[config.mk]
export PLATFORM = asap7
export DESIGN_NAME = orange_b_solver
export DESIGN_NICKNAME = d
export VERILOG_FILES = /design/src/rtl/orange_b_solver.sv
export SDC_FILE = /design/constraint.sdc
export NUM_CORES = 1
export LEC_CHECK = 0
export ABC_AREA = 1
export BUFFER_PORTS_ARGS = -buffer_cell BUFx3_ASAP7_75t_R
export CORE_MARGIN = 0.5
export CORE_UTILIZATION = 48
export CORNER = TC
export CTS_BUF_LIST = BUFx8_ASAP7_75t_R BUFx16f_ASAP7_75t_R
export DETAILED_ROUTE_END_ITERATION = 6
export PLACE_DENSITY = 0.69
export SLEW_MARGIN = 10
export SYNTH_ARGS = -nofsm -noshare
export SYNTH_HDL_FRONTEND = slang
export SYNTH_SLANG_ARGS = --single-unit
[constraint.sdc]
# times in ps, capacitances in fF
create_clock -name clk -period 310 [get_ports clk]
set_clock_uncertainty 20 [all_clocks]
set_input_delay 46.5 -clock clk [delete_from_list [all_inputs] [get_ports clk]]
set_output_delay 46.5 -clock clk [all_outputs]
set_load 0.5 [all_outputs]
[src/rtl/orange_b_solver.sv]
// orange_b_solver
// Scans the 5-bit input space {A,B,C,D,E} (A = bit 4) in ascending order and
// hands out every vector whose Orange_b value equals the requested target,
// honouring a set of pinned input bits. Matches are offered one at a time on
// a valid/ready output.
//
// Ports
//   clk, rst_n          clock, asynchronous active-low reset
//   start               begin a scan (only looked at while idle)
//   target              required function value, latched on accepted start
//   fix_mask, fix_val   pinned input bits/values, latched on accepted start
//   abort               cancel a running scan (no done pulse)
//   out_vec, out_valid  current matching vector and its valid flag
//   out_ready           consumer accepts out_vec
//   busy                high whenever the solver is not idle
//   done                one-cycle pulse when a scan completes
//   match_count         (only with ORANGE_B_SOLVER_COUNT_EN) handshakes in
//                       the most recent scan
//
// Configuration macro: ORANGE_B_SOLVER_COUNT_EN adds the match_count output.
module orange_b_solver (
    input  logic       clk,
    input  logic       rst_n,
    input  logic       start,
    input  logic       target,
    input  logic [4:0] fix_mask,
    input  logic [4:0] fix_val,
    input  logic       abort,
    output logic [4:0] out_vec,
    output logic       out_valid,
    input  logic       out_ready,
    output logic       busy,
`ifdef ORANGE_B_SOLVER_COUNT_EN
    output logic [5:0] match_count,
`endif
    output logic       done
);

    typedef enum logic [1:0] {IDLE, SCAN, EMIT, DONE} state_t;

    state_t     state_q, state_d;
    logic [4:0] index_q, index_d;
    logic       tgt_q, tgt_d;
    logic [4:0] mask_q, mask_d;
    logic [4:0] val_q, val_d;
    logic [4:0] out_vec_q, out_vec_d;
    logic       out_valid_q, out_valid_d;
    logic       busy_q, busy_d;
    logic       done_q, done_d;
    logic [5:0] cnt_q, cnt_d;

    function automatic logic orange_b(input logic [4:0] v);
        logic a, b, c, d, e;
        {a, b, c, d, e} = v;
        return (a & b & c) | (a & b & d) | (a & b & e) | (a & c & d) |
               (a & c & e) | ~(a | d | e) | (~b & ~c & d) | (~b & ~c & e) |
               (~b & ~d & ~e) | (~c & ~d & ~e);
    endfunction

    logic eligible;
    assign eligible = ((index_q & mask_q) == (val_q & mask_q)) &&
                      (orange_b(index_q) == tgt_q);

    always_comb begin
        state_d   = state_q;
        index_d   = index_q;
        tgt_d     = tgt_q;
        mask_d    = mask_q;
        val_d     = val_q;
        out_vec_d = out_vec_q;
        cnt_d     = cnt_q;
        case (state_q)
            IDLE: begin
                if (start) begin
                    state_d = SCAN;
                    index_d = '0;
                    tgt_d   = target;
                    mask_d  = fix_mask;
                    val_d   = fix_val;
                    cnt_d   = '0;
                end
            end
            SCAN: begin
                if (abort) begin
                    state_d = IDLE;
                end else if (eligible) begin
                    state_d   = EMIT;
                    out_vec_d = index_q;
                end else if (index_q == 5'd31) begin
                    state_d = DONE;
                end else begin
                    index_d = index_q + 5'd1;
                end
            end
            EMIT: begin
                // abort wins over a simultaneous handshake
                if (abort) begin
                    state_d = IDLE;
                end else if (out_ready) begin
                    cnt_d = cnt_q + 6'd1;
                    if (out_vec_q == 5'd31) begin
                        state_d = DONE;
                    end else begin
                        state_d = SCAN;
                        index_d = out_vec_q + 5'd1;
                    end
                end
            end
            DONE: state_d = IDLE;
            default: state_d = IDLE;
        endcase
        // Status outputs are registered images of the next state.
        out_valid_d = (state_d == EMIT);
        busy_d      = (state_d != IDLE);
        done_d      = (state_d == DONE);
    end

    always_ff @(posedge clk or negedge rst_n) begin
        if (!rst_n) begin
            state_q     <= IDLE;
            index_q     <= '0;
            tgt_q       <= 1'b0;
            mask_q      <= '0;
            val_q       <= '0;
            out_vec_q   <= '0;
            out_valid_q <= 1'b0;
            busy_q      <= 1'b0;
            done_q      <= 1'b0;
            cnt_q       <= '0;
        end else begin
            state_q     <= state_d;
            index_q     <= index_d;
            tgt_q       <= tgt_d;
            mask_q      <= mask_d;
            val_q       <= val_d;
            out_vec_q   <= out_vec_d;
            out_valid_q <= out_valid_d;
            busy_q      <= busy_d;
            done_q      <= done_d;
            cnt_q       <= cnt_d;
        end
    end

    assign out_vec   = out_vec_q;
    assign out_valid = out_valid_q;
    assign busy      = busy_q;
    assign done      = done_q;
`ifdef ORANGE_B_SOLVER_COUNT_EN
    assign match_count = cnt_q;
`else
    logic unused_cnt;
    assign unused_cnt = ^cnt_q;
`endif

endmodule
; Word-level counts from Yosys, hierarchy flattened
; Cells that the tools add are included.
; W data, S select, Z words.
[totals]
ff_bits = 26
wordCells = 83
[op_classes]
n_addsub = 2
n_eq_ne = 16
mux = 16
n_bitwise = 33
n_reduce_logical = 7
[ops]
columns = operator, n
row1 = $mux W5, 7
row2 = $pmux W5 S3, 1
row3 = $and A1 B1 Y1, 14
row4 = $mux W2, 7
row5 = $ne A2 B2 Y1 const B, 7
row6 = $or A1 B1 Y1, 11
row7 = $add A5 B1 Y5 const B, 2
row8 = $and A5 B5 Y5, 2
row9 = $eq A5 B5 Y1 const B, 2
row10 = $eq A2 B2 Y1 const B, 4
row11 = $pmux W2 S4, 1
row12 = $reduce_and A8 Y1, 1
row13 = $not A1 Y1, 6
row14 = $eq A5 B5 Y1, 1
row15 = $reduce_and A3 Y1, 1
row16 = $reduce_bool A3 Y1, 1
row17 = $eq A2 B1 Y1 const B, 1
row18 = $logic_not A2 Y1, 1
row19 = $reduce_and A2 Y1, 1
row20 = $reduce_bool A2 Y1, 1
row21 = $eq A1 B1 Y1, 1
row22 = $logic_and A1 B1 Y1, 1

; Logic depth before layout (Yosys ltp)
; Gate-level depths: netlist of run 1.
[logic_depth]
ltp_word = 17
ltp_mapped = 11
depth_no_buf = 10

; Least setup slack after synthesis of run 1
; OpenSTA, ideal clock, no wires.
[synth_timing]
path_type = flip-flop to flip-flop
start = register state_q[0]
end = register index_q[3]
arrival_time_ps = 253.2
slack_ps = 14.6
path_stages_with_launch = 10
period_less_slack_ps = 295.4
path_cell_list = DFFASRHQNx1 > INVx2 > NOR2x1 > NAND2x1 > NAND2x2 > NOR3x2 > NAND2x1 > AND3x1 > NAND2x1 > NAND2x2
[synth_via]
elab_chain_cells = 3
[synth_lines]
columns = element, line
row1 = start: declaration, 41  ; state_t state_q, state_d;
row2 = start signal: assignment, 131  ; state_q <= state_d;
row3 = $eq A2 B2 Y1 (tied with other cells), 72  ; case (state_q)
row4 = $ne A2 B2 Y1 (no line) or $reduce_bool A3 Y1 (tied branches), --
row5 = $reduce_and A8 Y1 (no line), --
row6 = end signal: assignment, 132  ; index_q <= index_d;
row7 = end: declaration, 42  ; logic [4:0] index_q, index_d;
; Several ways; a longest one is shown, not always the timed one.
; A chain may end at the register's enable or synchronous reset.

; Worst setup path after layout of run 1
[layout_timing]
start = register state_q[1]
end = register index_q[2]
; Same word-level chain as after synthesis.

==> results of run 1 <==
per-stage QoR:
stage	utilization, %	hold WS (ps)	power (mW)	worst slack, ps
3_3_place_gp	57.7	38.3	0.477	5.06
2_1_floorplan	-	5.34	0.440	14.6
6_report	63.0	1.38	0.568	10.7
5_1_grt	63.0	3.37	0.591	0.733
4_1_cts	60.4	2.52	0.545	3.35
3_5_place_dp	57.7	38.8	0.479	3.02
cells in the mapped netlist, types with 2 or more instances:
library cell	instances
AND3x1	6
AO21x1	18
AOI21x1	9
BUFx12f	2
BUFx2	2
BUFx6f	3
DFFASRHQNx1	26
INVx1	24
INVx2	3
NAND2x1	28
NAND2x2	6
NAND3x1	3
NOR2x1	25
NOR2x2	2
NOR3x1	2
OA21x2	4
OAI21x1	17
OR2x2	2
what timing repair did:
item,CTS,global route
setup buffers,0,11
endpoints found under the hold margin,41,0
hold buffers,13,0
resized for setup,0,3
setup endpoints to repair,0,2
where the power goes:
part	internal (mW)	switching (mW)
registers	0.132	0.0362
clock network	0.0332	0.0305
logic	0.142	0.194
total	0.307	0.261
critical path: cells and delay by family (launching register included):
family / cells / cell delay (ps)
and+or+nand+nor: 4 / 86
buffers and inverters: 2 / 52
DFF: 1 / 85
AOI/OAI and AO/OA: 2 / 37
per-layer routing:
metal,wire length [um],share of wire (%),vias up
M1,-,-,752
M2,170,37,997
M3,244,54,72
M4,25,5.5,17
M5,14,3.1,0
M6,0,0,0
M7,0,0,-
placed cells by master (no fill, tap or decap), types with 4 or more instances in the layout:
cell type,Yosys,final
AND3x1,6,6
AO21x1,18,18
AOI21x1,9,9
BUFx2,2,13
BUFx3,1,38
BUFx6f,3,5
DFFASRHQNx1,26,26
INVx1,24,23
INVx2,3,4
NAND2x1,28,28
NAND2x2,6,7
NOR2x1,25,24
OA21x2,4,4
OAI21x1,17,17
TIEHIx1,1,26
cell type report:
| cell class | instances | area share (%) |
|---|---|---|
| multi-input cells | 135 | 42.6 |
| flip-flops and latches | 26 | 29.0 |
| repair buffers | 56 | 14.7 |
| well taps | 54 | 4.64 |
| inverters | 28 | 4.08 |
| tie cells | 26 | 3.35 |
| clock buffers | 3 | 1.55 |
registers in the layout, indices dropped and copies added (netlist names):
name       flops
mask_q         5
tgt_q          1
state_q        2
out_vec        5
val_q          5
out_valid      1
busy           1
done           1
index_q        5
worst max-delay path by stage:
stage / start / end / slack [ps] / cells after the start
after global routing: index_q[3]$_DFFE_PN0P_ / index_q[0]$_DFFE_PN0P_ / 0.7 / 9
after CTS: index_q[0]$_DFFE_PN0P_ / index_q[3]$_DFFE_PN0P_ / 3 / 7
after global placement: state_q[1]$_DFF_PN0_ / index_q[3]$_DFFE_PN0P_ / 5 / 9
after detailed placement: index_q[0]$_DFFE_PN0P_ / index_q[3]$_DFFE_PN0P_ / 3 / 7
final: state_q[1]$_DFF_PN0_ / index_q[2]$_DFFE_PN0P_ / 11 / 8
after floorplan: state_q[0]$_DFF_PN0_ / index_q[3]$_DFFE_PN0P_ / 15 / 9
logic make-up (layout without fill, tap and decap cells):
group                  count (synthesis)  in the layout  synth area share, %
AND/OR/NAND/NOR                       83             84                 32.7
AO/OA/AOI/OAI                         49             49                 19.4
buffers and inverters                 36             87                 9.60
flip-flops                            26             26                 36.9
XOR/XNOR                               2              2                 1.25
other                                  1             26                0.164
==> flow_metrics.env, run 1 <==
export IMPL_rrSetupSlack_ps=11
export IMPL_dpl_cell_area_um2=31.1
export IMPL_area_growth_pct=27.0
export IMPL_r2r_end="index_q[2]$_DFFE_PN0P_"
export IMPL_required_ps=319
export IMPL_grtUsagem4_pct=1.74
export IMPL_final_area_um2=34.0
export IMPL_initial_core_util_pct=49.6
export IMPL_synth_flop_cell="DFFASRHQNx1"
export IMPL_path_clk_slew_ps=18
export IMPL_rows=27
export IMPL_top_usage_layer="M2"
export IMPL_clk_path_buf_depth=2
export IMPL_finalCriticalPeriod_ps=299
export IMPL_numClockSinks=26
export IMPL_ys_warn_count=1
export IMPL_start_kind="flop"
export IMPL_p_per_area_nw_per_um2=16700
export IMPL_fin_setup_tns_ps=0
export IMPL_hold_viol=0
export IMPL_rsz0062_at_grt="false"
export IMPL_dp_hpwl_um=332
export IMPL_synth_distinct_cells=33
export IMPL_critPathKind="flop to flop"
export IMPL_overflow=0
export IMPL_ys_top_cells_by_area="DFFASRHQNx1 37%, NAND2x1 9.2%, NOR2x1 8.2%"
export IMPL_postSynthCellCount=197
export IMPL_crit_arrival_ps=308
export IMPL_fmax_ghz=3.34
export IMPL_antenna_cells=0
export IMPL_hp_class="input pin to asynchronous set/reset pin"
export IMPL_max_slew_worst_pin_slew_ps=80.1
export IMPL_relSlewSlack_pct=75.0
export IMPL_grt_pass1_wl_um=744
export IMPL_yosys_register_bits=26
export IMPL_drt_total_wl_um=454
export IMPL_reg2reg_from="state_q[1]$_DFF_PN0_"
export IMPL_cp_end_kind="flop"
export IMPL_portBuffers=23
export IMPL_multi_input_area_um2=14.5
export IMPL_slowest_delay_ps=85
export IMPL_track_usage_pct=8.60
export IMPL_vdd_drop_max_uv=4270
export IMPL_synth_area_um2=26.7
export IMPL_vias=1838
export IMPL_drv_slew=0
export IMPL_use_m2_pct=19.6
export IMPL_synthArstFlopShare_pct=100
export IMPL_finalCritPeriodShare_pct=96.5
export IMPL_drc_errors=0
export IMPL_cts_tree="done"
export IMPL_numCtsBuffers=3
export IMPL_avgSynthCellArea_um2=0.136
export IMPL_die_area_um2=71.6
export IMPL_r2r_cells=8
export IMPL_first_pass_iters=2
export IMPL_pin_count=24
export IMPL_synth_top_area_share_pct=36.9
export IMPL_final_layout_size_suffix_gt1_share_pct=31.8
export IMPL_ant_nets=0
export IMPL_clk_latency_ps=47
export IMPL_fin_cells=328
export IMPL_status="finished, final reports clean"
export IMPL_core_area_um2=53.9
export IMPL_grt_pass1_vias=1751
export IMPL_die_w_um=8.46
export IMPL_root_buffer="BUFx8"
export IMPL_grt_max_degree=27
export IMPL_die_y_um=8.46
export IMPL_cp_slowest_cell="DFFASRHQNx1"
export IMPL_regArea_um2=9.86
export IMPL_synth_top_cell_by_area="DFFASRHQNx1"
export IMPL_setup_viol=0
export IMPL_drt_iter0_drc=21
export IMPL_place_inst=300
export IMPL_use_m3_pct=17.4
export IMPL_nNetsFinal=292
export IMPL_crit_path_cell_trace="BUFx6f, BUFx3, OAI21x1, OAI21x1, NAND3x1, AND3x1, NAND2x1, NAND2x1"
export IMPL_critPathMaxFanout=5
export IMPL_leakagePower_nw=26.2
export IMPL_via_per_inst=5.60
export IMPL_maxCapViolCount=0
export IMPL_htree_levels=1
export IMPL_wire_per_inst_um=1.38
export IMPL_gp_congestion=0.524
export IMPL_yosysSeqAreaShare_pct=36.9
export IMPL_final_fill_count=285
(Power assumes the default switching activity.)
==> run 2, diff against run 1 <==
--- a/config.mk
+++ b/config.mk
@@ -5,14 +5,13 @@
 export SDC_FILE = /design/constraint.sdc
 export NUM_CORES = 1
 export LEC_CHECK = 0
-export ABC_AREA = 1
 export BUFFER_PORTS_ARGS = -buffer_cell BUFx3_ASAP7_75t_R
 export CORE_MARGIN = 0.5
 export CORE_UTILIZATION = 48
 export CORNER = TC
 export CTS_BUF_LIST = BUFx8_ASAP7_75t_R BUFx16f_ASAP7_75t_R
 export DETAILED_ROUTE_END_ITERATION = 6
-export PLACE_DENSITY = 0.69
+export PLACE_DENSITY = 0.7
 export SLEW_MARGIN = 10
 export SYNTH_ARGS = -nofsm -noshare
 export SYNTH_HDL_FRONTEND = slang
==> flow_metrics.env, run 2 <==
export IMPL_cp_top_family="compound AO/OA/AOI/OAI gates"
export IMPL_crit_path_cell_trace="XNOR2x2, OA22x2, AND4x2, AO211x2, AND3x1, AO31x2"
export IMPL_final_util_pct=63.1
export IMPL_nNetsFinal=236
export IMPL_vdd_drop_max_uv=4760
export IMPL_path_clk_slew_ps=18
export IMPL_drv_slew=0
export IMPL_fin_setup_tns_ps=0
export IMPL_finalCriticalPeriod_ps=304
export IMPL_grtUsagem4_pct=1.54
export IMPL_leakagePower_nw=20.6
export IMPL_drt_total_wl_um=395
export IMPL_final_layout_size_suffix_gt1_share_pct=41.6
export IMPL_vias=1566
export IMPL_slowest_delay_ps=75
export IMPL_synth_distinct_cells=32
export IMPL_max_slew_worst_pin_slew_ps=76.8
export IMPL_p_per_area_nw_per_um2=21800
export IMPL_status="finished, final reports clean"
export IMPL_use_m3_pct=18.3
export IMPL_ys_top_cells_by_area="DFFASRHQNx1 44%, XNOR2x2 6.5%, AO21x1 5.9%"
export IMPL_critPathBufInv=0
export IMPL_drc_errors=0
export IMPL_setup_viol=0
export IMPL_fmax_ghz=3.28
export IMPL_r2r_cells=6
export IMPL_use_m2_pct=20.5
export IMPL_yosysMostFrequentCell="DFFASRHQNx1"
export IMPL_power_total_uw=625
export IMPL_critPathMaxFanout=6
export IMPL_layout_common_cells="37 x BUFx3, 26 x DFFASRHQNx1, 26 x TIEHIx1, 15 x INVx1, 15 x AO21x1"
export IMPL_clk_path_buf_depth=2
export IMPL_area_growth_pct=29.3
export IMPL_relSlewSlack_pct=76.0
export IMPL_grt_pass1_wl_um=660
export IMPL_die_area_um2=60.9
export IMPL_hp_class="input pin to asynchronous set/reset pin"
export IMPL_ys_warn_count=1
export IMPL_reg2reg_from="index_q[1]$_DFFE_PN0P_"
export IMPL_dp_hpwl_um=311
export IMPL_via_per_inst=5.82
export IMPL_antenna_cells=0
export IMPL_grt_pass1_vias=1512
export IMPL_cts_tree="done"
export IMPL_overflow=0
export IMPL_yosys_register_bits=26
export IMPL_die_y_um=7.80
export IMPL_grt_max_degree=27
export IMPL_root_buffer="BUFx8"
export IMPL_synth_top_area_share_pct=44.4
export IMPL_required_ps=321
export IMPL_hold_viol=0
export IMPL_finalCritPeriodShare_pct=98.2
export IMPL_first_pass_iters=3
export IMPL_synth_top_cell_by_area="DFFASRHQNx1"
export IMPL_track_usage_pct=8.88
export IMPL_pin_count=24
export IMPL_drt_iter0_drc=11
export IMPL_die_w_um=7.80
export IMPL_top_usage_layer="M2"
export IMPL_rrSetupSlack_ps=6
export IMPL_final_area_um2=28.7
export IMPL_r2r_end="index_q[4]$_DFFE_PN0P_"
export IMPL_core_area_um2=45.6
export IMPL_synth_flop_cell="DFFASRHQNx1"
export IMPL_avgSynthCellArea_um2=0.150
export IMPL_synthArstFlopShare_pct=100
export IMPL_ys_top_cells_by_count="26 x DFFASRHQNx1, 15 x AO21x1, 15 x INVx1"
export IMPL_start_kind="flop"
export IMPL_synth_area_um2=22.2
export IMPL_initial_core_util_pct=48.8
export IMPL_yosysSeqAreaShare_pct=44.4
export IMPL_cp_slowest_cell="DFFASRHQNx1"
export IMPL_ant_nets=0
export IMPL_rows=25
export IMPL_cp_end_kind="flop"
export IMPL_portBuffers=23
export IMPL_maxCapViolCount=0
export IMPL_htree_levels=1
export IMPL_crit_arrival_ps=315
export IMPL_fin_hold_ws_ps=0.528
export IMPL_gp_congestion=0.536
export IMPL_wire_per_inst_um=1.47
export IMPL_final_common_cell="BUFx3"
export IMPL_dpl_cell_area_um2=27.1
export IMPL_numClockSinks=26
export IMPL_clk_latency_ps=47
export IMPL_numCtsBuffers=3
export IMPL_postSynthCellCount=148
export IMPL_critPathKind="flop to flop"
export IMPL_rsz0062_at_grt="false"
run 2: changes by cell type in the layout (fill, tap and decap cells not counted), moves of 4 or more:
cell | before | now
AND3x1 | 6 | 11
AOI21x1 | 9 | 4
BUFx6f | 5 | 0
INVx1 | 23 | 15
NAND2x1 | 28 | 11
NAND2x2 | 7 | 2
NOR2x1 | 24 | 8
OA21x2 | 4 | 8
OA22x2 | 0 | 4
OAI21x1 | 17 | 2
XNOR2x2 | 0 | 9
run 2: how the worst max path moves through the flow:
| stage | startpoint | to | cells past startpoint |
|---|---|---|---|
| floorplan | index_q[1]$_DFFE_PN0P_ | out_vec[0]$_DFFE_PN0P_ | 7 |
| global placement | index_q[1]$_DFFE_PN0P_ | index_q[4]$_DFFE_PN0P_ | 6 |
| detailed placement | index_q[1]$_DFFE_PN0P_ | index_q[3]$_DFFE_PN0P_ | 6 |
| CTS | state_q[0]$_DFF_PN0_ | index_q[4]$_DFFE_PN0P_ | 6 |
| global route | index_q[1]$_DFFE_PN0P_ | index_q[4]$_DFFE_PN0P_ | 6 |
| finish | index_q[1]$_DFFE_PN0P_ | index_q[4]$_DFFE_PN0P_ | 6 |
run 2: power by group:
group          leakage [nW]  switching (mW)  internal, mW  total [mW]
clock                 0.793          0.0318        0.0345      0.0662
sequential             4.39          0.0416         0.160       0.202
combinational          15.4           0.164         0.193       0.357
run 2: kinds of logic after synthesis:
logic type             synth area share, %
AND/OR/NAND/NOR                       19.9
XOR/XNOR                              6.50
AO/OA/AOI/OAI                         22.2
buffers and inverters                 6.82
flip-flops                            44.4
other                                0.197
run 2: worst reg2reg max path, delay by kind of cell, from the launching register on:
family | cells | stage delay [ps]
XOR/XNOR | 1 | 36
AND/OR/NAND/NOR | 2 | 71
AO/OA/AOI/OAI | 3 | 88
flip-flops | 1 | 75
run 2: area by class of cell:
cell class / count / area (um^2)
fillers: 255 / 16.8
multi-input cells: 98 / 10.9
tie cells: 26 / 1.14
flip-flops and latches: 26 / 9.86
clock inverters: 1 / 0.0729
clock buffers: 3 / 0.525
inverters: 16 / 0.714
repair buffers: 49 / 4.11
well taps: 50 / 1.46
run 2: per-layer routing:
layer / part of all wire, % / vias to the layer above / routed length (um)
M3: 51 / 81 / 202
M5: 3.3 / 0 / 13
M6: 0 / 0 / 0
M2: 37 / 851 / 146
M1: - / 617 / -
M4: 8.1 / 17 / 32
M7: 0 / - / 0
run 2: per-stage QoR:
stage	std cells	worst slack, ps
floorplan	173	6.31
global placement	252	13.5
detailed placement	252	12.2
CTS	266	9.67
global route	269	0.830
finish	269	5.57
run 2: what timing repair did:
action | 4_1_cts | 5_1_grt
setup buffers | 0 | 1
endpoints found under the setup margin | 0 | 1
resized for setup | 0 | 1
hold buffers | 10 | 2
hold endpoints to repair | 35 | 2
==> run 3, diff against run 2 <==
--- a/config.mk
+++ b/config.mk
@@ -7,11 +7,11 @@
 export LEC_CHECK = 0
 export BUFFER_PORTS_ARGS = -buffer_cell BUFx3_ASAP7_75t_R
 export CORE_MARGIN = 0.5
-export CORE_UTILIZATION = 48
+export CORE_UTILIZATION = 55
 export CORNER = TC
 export CTS_BUF_LIST = BUFx8_ASAP7_75t_R BUFx16f_ASAP7_75t_R
 export DETAILED_ROUTE_END_ITERATION = 6
-export PLACE_DENSITY = 0.7
+export PLACE_DENSITY = 0.87
 export SLEW_MARGIN = 10
 export SYNTH_ARGS = -nofsm -noshare
 export SYNTH_HDL_FRONTEND = slang
==> flow_metrics.env, run 3 (synthesized netlist as in run 2, its figures left out) <==
export IMPL_p_comb_share_pct=56.7
export IMPL_place_inst=248
export IMPL_drt_iter0_drc=25
export IMPL_status="finished, final reports clean"
export IMPL_numClockSinks=26
export IMPL_nNetsFinal=233
export IMPL_die_y_um=7.36
export IMPL_pin_count=24
export IMPL_gp_congestion=0.530
export IMPL_vias=1631
export IMPL_drv_slew=0
export IMPL_cp_end_kind="flop"
export IMPL_final_common_cell="BUFx3"
export IMPL_r2r_end="index_q[4]$_DFFE_PN0P_"
export IMPL_core_area_um2=38.9
export IMPL_grt_pass1_vias=1567
export IMPL_critPathKind="flop to flop"
export IMPL_critPathMaxFanout=6
export IMPL_fmax_ghz=3.30
export IMPL_rsz0062_at_grt="false"
export IMPL_ant_nets=0
export IMPL_setup_viol=0
export IMPL_whs_endpoint="val_q[4]$_DFFE_PN0P_"
export IMPL_dp_hpwl_um=332
export IMPL_root_buffer="BUFx8"
export IMPL_crit_path_cell_trace="XNOR2x2, OA22x2, AND4x2, AO211x2, AND3x1, AO31x2"
export IMPL_maxCapViolCount=0
export IMPL_grt_max_degree=27
export IMPL_portBuffers=23
export IMPL_intPower_uw=399
export IMPL_drc_errors=0
export IMPL_grt_pass1_wl_um=698
export IMPL_clockPowerShare_pct=11.5
export IMPL_cp_slowest_cell="DFFASRHQNx1"
export IMPL_rrSetupSlack_ps=7
export IMPL_reg2reg_from="index_q[0]$_DFFE_PN0P_"
export IMPL_cp_top_family="compound AO/OA/AOI/OAI gates"
export IMPL_track_usage_pct=10.8
export IMPL_die_area_um2=54.1
export IMPL_critPathBufInv=0
export IMPL_rows=23
export IMPL_switchingPower_uw=241
export IMPL_max_slew_worst_pin_slew_ps=78.4
export IMPL_relSlewSlack_pct=75.5
export IMPL_layout_common_cells="37 x BUFx3, 26 x DFFASRHQNx1, 26 x TIEHIx1, 15 x INVx1, 15 x AO21x1"
export IMPL_area_growth_pct=28.3
export IMPL_wire_per_inst_um=1.60
export IMPL_leakagePower_nw=20.5
export IMPL_swShare_pct=37.7
export IMPL_vdd_drop_max_uv=7770
export IMPL_final_layout_size_suffix_gt1_share_pct=40.7
export IMPL_use_m3_pct=24.0
export IMPL_p_per_area_nw_per_um2=22400
export IMPL_whs_path_depth=2
export IMPL_pwr_share_seq_pct=31.8
export IMPL_use_m2_pct=23.3
export IMPL_path_clk_slew_ps=18
export IMPL_cts_tree="done"
export IMPL_first_pass_iters=2
export IMPL_overflow=0
export IMPL_final_util_pct=73.3
export IMPL_min_from="fix_val[4]"
export IMPL_hold_viol=0
export IMPL_htree_levels=1
export IMPL_hp_class="input pin to flop"
export IMPL_finalCritPeriodShare_pct=97.8
export IMPL_clk_latency_ps=46
export IMPL_die_w_um=7.36
export IMPL_drt_total_wl_um=420
export IMPL_numCtsBuffers=3
export IMPL_clk_path_buf_depth=2
export IMPL_initial_core_util_pct=57.1
export IMPL_antenna_cells=0
export IMPL_slowest_delay_ps=76
export IMPL_finalCriticalPeriod_ps=303
export IMPL_r2r_cells=6
export IMPL_start_kind="flop"
export IMPL_grtUsagem4_pct=1.95
export IMPL_required_ps=320
export IMPL_via_per_inst=6.23
export IMPL_crit_arrival_ps=313
export IMPL_fin_setup_tns_ps=0
export IMPL_fin_cells=262
export IMPL_top_usage_layer="M3"
## run 3: cell count changes in the layout (fill, tap and decap cells not counted)
cell,change
INVx3,-1
BUFx8,+1
BUFx2,-3
## run 3: what timing repair did
item,in CTS,in global routing
endpoints found under the hold margin,34,0
gates resized for setup,0,1
setup buffers,0,1
setup endpoints to repair,0,4
hold buffers,9,0
## run 3: cell type report
type                       instances  area, um^2
multi-input combinational         98        10.9
fill                             190        10.4
tap                               46        1.34
sequential                        26        9.86
clock buffer                       4       0.700
inverter                          16       0.714
tie                               26        1.14
timing repair buffer              46        3.89
## run 3: per-stage QoR
step	total power, mW	cell area (um^2)	setup WS (ps)	hold slack (ps)
finish	0.640	28.5	6.77	0.403
global route	0.658	28.5	2.91	0.0893
CTS	0.632	28.4	5.41	0.752
detailed placement	0.556	27.0	6.60	38.1
global placement	0.548	27.0	13.7	37.5
floorplan	0.487	23.3	6.31	5.34
## run 3: power by group through the flow
stage,clock network [mW],registers [mW],logic (mW)
2_1_floorplan,0,0.199,0.289
3_3_place_gp,0,0.205,0.343
3_5_place_dp,0,0.206,0.350
4_1_cts,0.0739,0.204,0.354
5_1_grt,0.0766,0.206,0.375
6_report,0.0736,0.203,0.363
## run 3: worst max path at each step
stage | depth (start not counted) | startpoint | end
5_1_grt | 6 | state_q[0]$_DFF_PN0_ | index_q[4]$_DFFE_PN0P_
3_5_place_dp | 6 | index_q[0]$_DFFE_PN0P_ | index_q[3]$_DFFE_PN0P_
3_3_place_gp | 6 | index_q[0]$_DFFE_PN0P_ | index_q[4]$_DFFE_PN0P_
4_1_cts | 6 | state_q[0]$_DFF_PN0_ | index_q[4]$_DFFE_PN0P_
2_1_floorplan | 7 | index_q[1]$_DFFE_PN0P_ | out_vec[0]$_DFFE_PN0P_
6_report | 6 | index_q[0]$_DFFE_PN0P_ | index_q[4]$_DFFE_PN0P_
## run 3: routing by layer
metal  wire length (um)  vias up  part of all wire, %
M1                    -      611                    -
M4                   35       20                  8.3
M3                  225      113                   54
M7                    0        -                    0
M5                   13        0                  3.1
M2                  145      887                   35
M6                    0        0                    0
